[src/rtl/step_sequencer_if.sv]
// Pushbutton/auto-scan controls in, decoder select and step strobe out.
interface step_sequencer_if;
  logic btn;
  logic auto_en;
  logic dir;
  logic out1;
  logic out0;
  logic step_pulse;

  modport master (output btn, auto_en, dir, input out1, out0, step_pulse);
  modport slave  (input btn, auto_en, dir, output out1, out0, step_pulse);
endinterface

[src/rtl/step_sequencer.sv]
// Debounced pushbutton / auto-scan stepper producing a 2-bit select for a
// 2-to-4 one-hot decoder, wrapping modulo 4 in either direction.
module step_sequencer #(
  parameter int unsigned DEBOUNCE_CYCLES = 4,
  parameter int unsigned SCAN_DIV        = 8
) (
  input  logic             clk,
  input  logic             rst,
  step_sequencer_if.slave  bus
);

  localparam int unsigned CNT_W = ($clog2(DEBOUNCE_CYCLES) > 0) ? $clog2(DEBOUNCE_CYCLES) : 1;
  localparam int unsigned PRE_W = ($clog2(SCAN_DIV) > 0) ? $clog2(SCAN_DIV) : 1;

  typedef enum logic [1:0] {
    IDLE_LOW  = 2'd0,
    WAIT_HIGH = 2'd1,
    IDLE_HIGH = 2'd2,
    WAIT_LOW  = 2'd3
  } db_state_t;

  logic             s1_q, s2_q;
  db_state_t        state_q, state_d;
  logic [CNT_W-1:0] cnt_q, cnt_d;
  logic [PRE_W-1:0] presc_q;
  logic [1:0]       sel_q;
  logic             pulse_q;
  logic             press_c;
  logic             tick_c;
  logic             cnt_done_c;

  // Two-flop synchroniser for the asynchronous button
  always_ff @(posedge clk or posedge rst) begin
    if (rst) begin
      s1_q <= 1'b0;
      s2_q <= 1'b0;
    end else begin
      s1_q <= bus.btn;
      s2_q <= s1_q;
    end
  end

  always_ff @(posedge clk or posedge rst) begin
    if (rst) begin
      state_q <= IDLE_LOW;
      cnt_q   <= '0;
    end else begin
      state_q <= state_d;
      cnt_q   <= cnt_d;
    end
  end

  assign cnt_done_c = (cnt_q == CNT_W'(DEBOUNCE_CYCLES - 1));

  // Debounce next-state; only a qualified rising level raises a press
  always_comb begin
    state_d = state_q;
    cnt_d   = cnt_q;
    press_c = 1'b0;
    unique case (state_q)
      IDLE_LOW: begin
        if (s2_q) begin
          state_d = WAIT_HIGH;
          cnt_d   = CNT_W'(1);
        end
      end
      WAIT_HIGH: begin
        if (!s2_q) begin
          state_d = IDLE_LOW;
          cnt_d   = '0;
        end else if (cnt_done_c) begin
          state_d = IDLE_HIGH;
          cnt_d   = '0;
          press_c = 1'b1;
        end else begin
          cnt_d   = cnt_q + CNT_W'(1);
        end
      end
      IDLE_HIGH: begin
        if (!s2_q) begin
          state_d = WAIT_LOW;
          cnt_d   = CNT_W'(1);
        end
      end
      WAIT_LOW: begin
        if (s2_q) begin
          state_d = IDLE_HIGH;
          cnt_d   = '0;
        end else if (cnt_done_c) begin
          state_d = IDLE_LOW;
          cnt_d   = '0;
        end else begin
          cnt_d   = cnt_q + CNT_W'(1);
        end
      end
      default: begin
        state_d = IDLE_LOW;
        cnt_d   = '0;
      end
    endcase
  end

  assign tick_c = bus.auto_en && (presc_q == PRE_W'(SCAN_DIV - 1));

  // Free-running auto-scan prescaler, held clear while disabled
  always_ff @(posedge clk or posedge rst) begin
    if (rst) begin
      presc_q <= '0;
    end else if (!bus.auto_en || tick_c) begin
      presc_q <= '0;
    end else begin
      presc_q <= presc_q + PRE_W'(1);
    end
  end

  // Coincident press and tick merge into a single step
  always_ff @(posedge clk or posedge rst) begin
    if (rst) begin
      sel_q   <= 2'b00;
      pulse_q <= 1'b0;
    end else begin
      pulse_q <= press_c || tick_c;
      if (press_c || tick_c) begin
        sel_q <= bus.dir ? (sel_q - 2'd1) : (sel_q + 2'd1);
      end
    end
  end

  assign bus.out1       = sel_q[1];
  assign bus.out0       = sel_q[0];
  assign bus.step_pulse = pulse_q;

endmodule

[src/flat_wrapper.sv]
// flat-port wrapper written by rule: the top's interface ports become plain ports
module step_sequencer_flat 
#(
  parameter int unsigned DEBOUNCE_CYCLES = 4,
  parameter int unsigned SCAN_DIV        = 8
)
  (clk, rst, bus_btn, bus_auto_en, bus_dir, bus_out1, bus_out0, bus_step_pulse);
  step_sequencer_if bus_i ();
  input  logic clk;
  input  logic rst;
  input wire logic [$bits(bus_i.btn)-1:0] bus_btn;
  input wire logic [$bits(bus_i.auto_en)-1:0] bus_auto_en;
  input wire logic [$bits(bus_i.dir)-1:0] bus_dir;
  output wire logic [$bits(bus_i.out1)-1:0] bus_out1;
  output wire logic [$bits(bus_i.out0)-1:0] bus_out0;
  output wire logic [$bits(bus_i.step_pulse)-1:0] bus_step_pulse;
  assign bus_i.btn = bus_btn;
  assign bus_i.auto_en = bus_auto_en;
  assign bus_i.dir = bus_dir;
  assign bus_out1 = bus_i.out1;
  assign bus_out0 = bus_i.out0;
  assign bus_step_pulse = bus_i.step_pulse;
  step_sequencer #(.DEBOUNCE_CYCLES(DEBOUNCE_CYCLES), .SCAN_DIV(SCAN_DIV)) u_core (.clk(clk), .rst(rst), .bus(bus_i));
endmodule
[config.mk]
export PLATFORM = asap7
export DESIGN_NAME = step_sequencer_flat
export DESIGN_NICKNAME = d
export VERILOG_FILES = /design/src/rtl/step_sequencer_if.sv /design/src/rtl/step_sequencer.sv /design/src/flat_wrapper.sv
export SDC_FILE = /design/constraint.sdc
export NUM_CORES = 1
export LEC_CHECK = 0
export BUFFER_PORTS_ARGS = -buffer_cell BUFx2_ASAP7_75t_R
export CAP_MARGIN = 25
export CORE_UTILIZATION = 40
export CORNER = BC
export CTS_CLUSTER_DIAMETER = 40
export DETAILED_ROUTE_END_ITERATION = 7
export GPL_TIMING_DRIVEN = 0
export PLACE_DENSITY = 0.69
export SETUP_SLACK_MARGIN = 50.0
export SLEW_MARGIN = 5
export SYNTH_ARGS = -nofsm -noshare
export SYNTH_HDL_FRONTEND = slang
export SYNTH_SLANG_ARGS = --single-unit
[constraint.sdc]
# times in ps, capacitances in fF
create_clock -name clk -period 200 [get_ports clk]
set_input_delay 40 -clock clk [delete_from_list [all_inputs] [get_ports clk]]
set_output_delay 40 -clock clk [all_outputs]
set_load 0.5 [all_outputs]
==> results of run 1 <==
-- layer usage --
layer | GRT usage (%) | wire [µm] | vias to the layer above
M7 | 0 | 0 | -
M6 | 0 | 0 | 0
M3 | 6.71 | 44 | 24
M5 | 2.69 | 5 | 0
M1 | - | - | 175
M4 | 2.32 | 10 | 7
M2 | 5.96 | 36 | 261
-- registers in the layout (all words and copies together), names as in the netlist --
register               count
u_core.state_q             2
u_core.bus.step_pulse      1
u_core.s1_q                1
u_core.presc_q             3
u_core.s2_q                1
u_core.cnt_q               2
u_core.sel_q               2
-- synth_stat cells --
cell | number | area share (%)
OR2x2 | 1 | 1.1
OA21x2 | 1 | 1.3
XNOR2x2 | 3 | 6.2
AND3x1 | 2 | 2.2
DFFASRHQNx1 | 12 | 58
INVx1 | 11 | 6.2
AO21x1 | 2 | 2.2
NOR2x2 | 1 | 1.9
XOR2x2 | 3 | 6.2
NAND2x1 | 1 | 1.1
AND2x2 | 3 | 3.4
AOI21x1 | 1 | 1.5
NOR2x1 | 2 | 2.2
OR3x2 | 1 | 1.3
TIEHIx1 | 1 | 0.56
XNOR2x1 | 1 | 2.2
OA33x2 | 1 | 1.9
-- cell type report --
class | instances | area, µm²
fill | 106 | 8.53
sequential | 12 | 4.55
tie | 12 | 0.525
inverter | 11 | 0.481
timing repair buffer | 10 | 0.773
tap | 32 | 0.933
clock buffer | 4 | 0.394
multi-input combinational | 23 | 2.71
-- logic make-up after synthesis --
kind of cell	Yosys count	synth area share (%)
xor+xnor	7	14.6
simple gates	11	13.3
buf+inv	11	6.18
compound gates	5	6.93
other cells	1	0.562
flops	12	58.4
-- report_power, final --
group	leakage, nW	internal, mW	total, mW	switching [mW]
logic	3.06	0.0772	0.128	0.0510
clock network	0.283	0.0425	0.0725	0.0300
registers	1.37	0.113	0.134	0.0208
total	4.71	0.233	0.334	0.102
-- worst register-to-register path, delay by kind of cell (launching register included) --
kind            cells  stage delay, ps
flops               1              47
simple gates        2              39
compound gates      1              35
xor+xnor            1              16
-- worst max path at each step --
stage / depth (start not counted) / end / start / slack, ps
after floorplan: 4 / u_core.sel_q[1]$_DFFE_PP0P_ / u_core.cnt_q[0]$_DFFE_PP0P_ / 45
after global placement: 4 / u_core.sel_q[1]$_DFFE_PP0P_ / u_core.cnt_q[0]$_DFFE_PP0P_ / 41
after detailed placement: 4 / u_core.sel_q[1]$_DFFE_PP0P_ / u_core.cnt_q[0]$_DFFE_PP0P_ / 40
after CTS: 4 / u_core.sel_q[1]$_DFFE_PP0P_ / u_core.cnt_q[1]$_DFFE_PP0P_ / 50
after global routing: 4 / u_core.sel_q[1]$_DFFE_PP0P_ / u_core.cnt_q[1]$_DFFE_PP0P_ / 47
final: 4 / u_core.sel_q[1]$_DFFE_PP0P_ / u_core.cnt_q[1]$_DFFE_PP0P_ / 51
-- through the flow --
step                      hold slack (ps)  power, mW
final                                7.53      0.334
after global routing                 5.28      0.347
after CTS                            7.33      0.336
after detailed placement             31.5      0.251
after global placement               31.2      0.249
after floorplan                      30.0      0.233
-- repair_timing --
action	in CTS	in global routing
setup buffers	3	0
cloned	0	0
pin swaps	2	1
gates resized for setup	0	0
setup endpoints to repair	2	1
==> results.py, run 1 <==
metrics = {
    "setup_path": {
        "crit-reg2reg-capture": "u_core.sel_q[1]$_DFFE_PP0P_",
        "cp_data_required_time_ps": 217,
        "setup.worst_path.class": "reg2reg",
        "crit_chain": "OR3x2 -> OA33x2 -> NOR2x2 -> XNOR2x1",
        "worst_setup_path_end_kind": "flip-flop",
        "critPathMaxFanout": 3,
        "rr_startpoint": "u_core.cnt_q[1]$_DFFE_PP0P_",
        "r2r.worst_path.cells": 4,
        "crit_slowest_cell": "DFFASRHQNx1",
        "cpLargestDelayFamily": "flip-flops",
        "reg2reg_slack_ps": 51,
        "cp_num_buf_inv": 0,
        "critical_path.startpoint_type": "flip-flop",
        "critical_path_at_ps": 166,
        "max_stage_delay_ps": 47,
    },
    "placement": {
        "gp_congestion": 0.466,
        "placement.setup.worst_slack_ps": 40.1,
        "detailed_place_hpwl_um": 73.5,
        "io_buffers": 7,
        "dpl-instance-area_um2": 9.71,
        "dp.cells": 97,
    },
    "sta": {
        "setup_violations": 0,
        "slew_violations": 0,
        "setup_total_negative_slack_ps": 0,
        "layout_min_cycle_time_ps": 149,
        "share_of_the_cycle_needed_by_the_critical_path_after_routing_pct": 74.5,
        "timing.final.hold_violations": 0,
        "fin_worst_skew_ps": 2.12,
        "worst_pin_slew_ps": 72.2,
        "worst_slack_ps": 51.0,
        "clock.fmax_ghz": 6.71,
        "unrepaired_setup_endpoints_after_global_routing": "yes",
        "relSlewSlack_pct": 77.4,
    },
    "layout": {
        "most-common-layout-cells": "12 x DFFASRHQNx1, 12 x TIEHIx1, 11 x INVx1",
        "insertedDiodeCount": 0,
        "final_cell_count_no_fill": 104,
        "postLayoutCellArea_um2": 10.4,
        "layout-drive-gt1-share_pct": 38.9,
        "num-nets-final": 78,
        "final_core_utilization_pct": 54.9,
        "area_delta_synth_final_pct": 33.1,
    },
    "worst_hold_path": {
        "worst_hold_path_type": "in2reg",
        "worst_hold_path.num_cells": 1,
        "hold_path.startpoint": "bus_btn",
        "whs_endpoint": "u_core.s1_q$_DFF_PP0_",
    },
    "global_routing": {
        "first_global_vias": 486,
        "wire_length_of_the_first_global_routing_pass_um": 180,
        "track_usage_pct": 3.55,
        "total_congestion_overflow": 0,
        "grt_max_degree": 13,
    },
    "logic_synthesis": {
        "postSynthCellCount": 47,
        "synth.distinct_cells": 17,
        "yosysWarnings": 1,
        "mappedNetlistArea_um2": 7.79,
        "ys_seq_area_share_pct": 58.4,
        "flip_flop_and_latch_count_after_synthesis": 12,
        "synthesis.area_per_instance_um2": 0.166,
    },
    "clock_tree": {
        "cts.reportedPaths.clkPinSlew_ps": 16,
        "postCtsHoldBufs": 0,
        "htree_num_levels": 1,
        "numCtsBuffers": 3,
        "clock_tree_from_tritoncts": "built",
        "root_buffer": "BUFx2",
        "cts.sink_count": 12,
        "worst_skew_pair_later_pin_latency_ps": 30,
        "ctsLongestPathBuffers": 2,
    },
    "route": {
        "route.detailed.wl_per_inst_um": 0.923,
        "drt_iter0_markers": 4,
        "postRouteWirelength_um": 96,
        "drt_pre_antenna_iters": 2,
        "viasPerCell": 4.49,
        "via_count": 467,
        "drt.antenna.violating_nets": 0,
        "drcViolationCount": 0,
    },
    "run": {
        "drv.max_cap_violation_count": 0,
    },
    "power": {
        "ir_drop_mv": 6.76,
        "pwr_density_cell_nw_per_um2": 32300,
        "p_leak_nw": 4.71,
    },
    "floorplanning": {
        "floorplan.initialDensity_pct": 41.2,
        "fp.coreArea_um2": 18.9,
        "placement_rows": 16,
        "die_h_um": 6.41,
        "num_io_pins": 8,
        "die_w_um": 6.41,
        "die_footprint_um2": 41.1,
    },
    "outcome": {
        "outcome": "complete, no violations",
    },
}
Power figures use the tool's default switching activity.
==> run 2, diff against run 1 <==
==> constraint.sdc (replaced) <==
# times in ps, capacitances in fF
create_clock -name clk -period 145 [get_ports clk]
set_input_delay 29 -clock clk [delete_from_list [all_inputs] [get_ports clk]]
set_output_delay 29 -clock clk [all_outputs]
set_load 0.5 [all_outputs]
==> run 2 against run 1 <==
Effect of this change:
- the run now ends with setup timing unresolved
- utilization increased by 7.6 points
- sequential power rose by 34%
- final cell count up 13%
- flip-flop and latch count did not move
- clock skew increased by 0.29 ps
- sequential share of layout area fell by 5.4 points
- critical path type unchanged
- critical endpoint unchanged
==> results.py, run 2 (synthesis results as in run 1) <==
metrics = {
    "outcome": {
        "outcome": "complete, but fails checks",
        "failed_checks": "setup timing",
    },
    "placement": {
        "gp_congestion": 0.482,
        "placement.setup.worst_slack_ps": -15.1,
        "io_buffers": 7,
        "detailed_place_hpwl_um": 80.3,
        "dpl-instance-area_um2": 9.71,
    },
    "global_routing": {
        "wire_length_of_the_first_global_routing_pass_um": 195,
        "track_usage_pct": 3.87,
        "first_global_vias": 523,
        "grt_max_degree": 13,
        "total_congestion_overflow": 0,
    },
    "setup_path": {
        "setup.worst_path.class": "reg2reg",
        "crit-reg2reg-capture": "u_core.sel_q[1]$_DFFE_PP0P_",
        "max_stage_delay_ps": 45,
        "r2r.worst_path.cells": 4,
        "crit_slowest_cell": "DFFASRHQNx1",
        "crit_chain": "OR3x2 -> OA33x2 -> NOR2x2 -> XNOR2x1",
        "critical_path.startpoint_type": "flip-flop",
        "rr_startpoint": "u_core.state_q[0]$_DFFE_PP0P_",
        "critPathMaxFanout": 3,
        "worst_setup_path_end_kind": "flip-flop",
        "critical_path_at_ps": 164,
        "reg2reg_slack_ps": -3,
        "cp_data_required_time_ps": 162,
        "worst_setup_path_startpoint": "u_core.state_q[0]$_DFFE_PP0P_",
    },
    "floorplanning": {
        "die_h_um": 6.41,
        "placement_rows": 16,
        "die_w_um": 6.41,
        "fp.coreArea_um2": 18.9,
        "floorplan.initialDensity_pct": 41.2,
        "die_footprint_um2": 41.1,
        "num_io_pins": 8,
    },
    "power": {
        "p_comb_share_pct": 48.3,
        "clock_power_share_pct": 18.6,
        "cell_internal_pwr_mw": 0.383,
        "pwr_density_cell_nw_per_um2": 46000,
        "ir_drop_mv": 8.93,
        "power.net_switching_mw": 0.160,
        "switching_share_pct": 29.5,
        "p_leak_nw": 6.46,
        "fin_total_pwr_mw": 0.543,
        "power_frac_seq_pct": 33.1,
    },
    "sta": {
        "fin_worst_skew_ps": 2.41,
        "timing.final.hold_violations": 0,
        "relSlewSlack_pct": 77.6,
        "unrepaired_setup_endpoints_after_global_routing": "yes",
        "layout_min_cycle_time_ps": 148,
        "setup_violations": 2,
        "worst_slack_ps": -2.65,
        "worst_pin_slew_ps": 71.5,
        "share_of_the_cycle_needed_by_the_critical_path_after_routing_pct": 102,
        "clock.fmax_ghz": 6.77,
        "slew_violations": 0,
    },
    "clock_tree": {
        "clock_tree_from_tritoncts": "built",
        "cts.sink_count": 12,
        "numCtsBuffers": 3,
        "cts.reportedPaths.clkPinSlew_ps": 18,
        "root_buffer": "BUFx2",
        "worst_skew_pair_later_pin_latency_ps": 31,
        "ctsLongestPathBuffers": 2,
        "htree_num_levels": 1,
    },
    "route": {
        "drt_pre_antenna_iters": 2,
        "postRouteWirelength_um": 118,
        "drcViolationCount": 0,
        "drt.antenna.violating_nets": 0,
        "m3_wirelength_um": 63,
        "drt_iter0_markers": 6,
        "viasPerCell": 4.42,
        "drt-m2-wl_um": 40,
        "route.detailed.wl_per_inst_um": 1.00,
        "m4RoutedLength_um": 8,
        "via_count": 522,
    },
    "run": {
        "drv.max_cap_violation_count": 0,
    },
    "worst_hold_path": {
        "worst_hold_path_type": "in2reg",
        "hold_path.startpoint": "bus_btn",
        "whs_endpoint": "u_core.s1_q$_DFF_PP0_",
        "worst_hold_path.num_cells": 2,
    },
    "layout": {
        "most-common-layout-cells": "17 x BUFx3, 12 x DFFASRHQNx1, 12 x TIEHIx1",
        "postLayoutCellArea_um2": 11.8,
        "layout.cells.most_common": "BUFx3",
        "area_delta_synth_final_pct": 51.7,
        "insertedDiodeCount": 0,
        "final_core_utilization_pct": 62.5,
        "num-nets-final": 92,
        "largest_register_ffs": 3,
        "layout-drive-gt1-share_pct": 50.0,
        "largest-register": "u_core.presc_q",
    },
}
## run 2: what timing repair did
item                                   in CTS  in global routing
endpoints found under the hold margin       1                  0
hold buffers                                1                  0
pin swaps                                   7                  4
setup endpoints to repair                  12                 12
setup buffers                              13                  3
resized for setup                           3                  4
## run 2: power by group through the flow
| stage | Clock, mW | Sequential (mW) | Combinational [mW] |
|---|---|---|---|
| global placement | 0 | 0.195 | 0.148 |
| detailed placement | 0 | 0.197 | 0.150 |
| floorplan | 0 | 0.193 | 0.128 |
| CTS | 0.101 | 0.179 | 0.239 |
| global route | 0.106 | 0.182 | 0.270 |
| finish | 0.101 | 0.180 | 0.262 |
## run 2: stage by stage
| step | hold WS (ps) | cells | TNS, ps |
|---|---|---|---|
| 6_report | 7.20 | 118 | -2.66 |
| 5_1_grt | 5.71 | 118 | -11.1 |
| 4_1_cts | 7.37 | 115 | -2.10 |
| 3_5_place_dp | 30.1 | 97 | -27.4 |
| 3_3_place_gp | 30.1 | 97 | -25.6 |
| 2_1_floorplan | 19.0 | 58 | -17.2 |
## run 2: per-layer routing
| metal | GRT usage, % | vias up | share of wire (%) |
|---|---|---|---|
| M7 | 0 | - | 0 |
| M2 | 6.78 | 291 | 34 |
| M4 | 1.82 | 7 | 6.8 |
| M1 | - | 203 | - |
| M6 | 0 | 0 | 0 |
| M5 | 2.38 | 0 | 4.2 |
| M3 | 8.02 | 21 | 53 |
## run 2: worst max path at each step
stage / slack (ps) / endpoint / cells past startpoint
detailed placement: -15 / u_core.sel_q[1]$_DFFE_PP0P_ / 4
global placement: -14 / u_core.sel_q[1]$_DFFE_PP0P_ / 4
floorplan: -10 / u_core.sel_q[1]$_DFFE_PP0P_ / 4
CTS: -2 / u_core.sel_q[1]$_DFFE_PP0P_ / 4
global route: -7 / u_core.sel_q[1]$_DFFE_PP0P_ / 4
finish: -3 / u_core.sel_q[1]$_DFFE_PP0P_ / 4
## run 2: critical path: cells and delay by family, from the launching register on
family                    cells  cell delay, ps
xor gates and xnor gates      1              15
AOI/OAI and AO/OA             1              35
and+or+nand+nor               2              38
DFF                           1              45
## run 2: area by class of cell
type | instances | area (µm²)
Tap cell | 32 | 0.933
Tie cell | 12 | 0.525
Multi-Input combinational cell | 23 | 2.77
Clock buffer | 4 | 0.394
Sequential cell | 12 | 4.55
Fill cell | 104 | 7.09
Timing Repair Buffer | 24 | 2.14
Inverter | 11 | 0.496
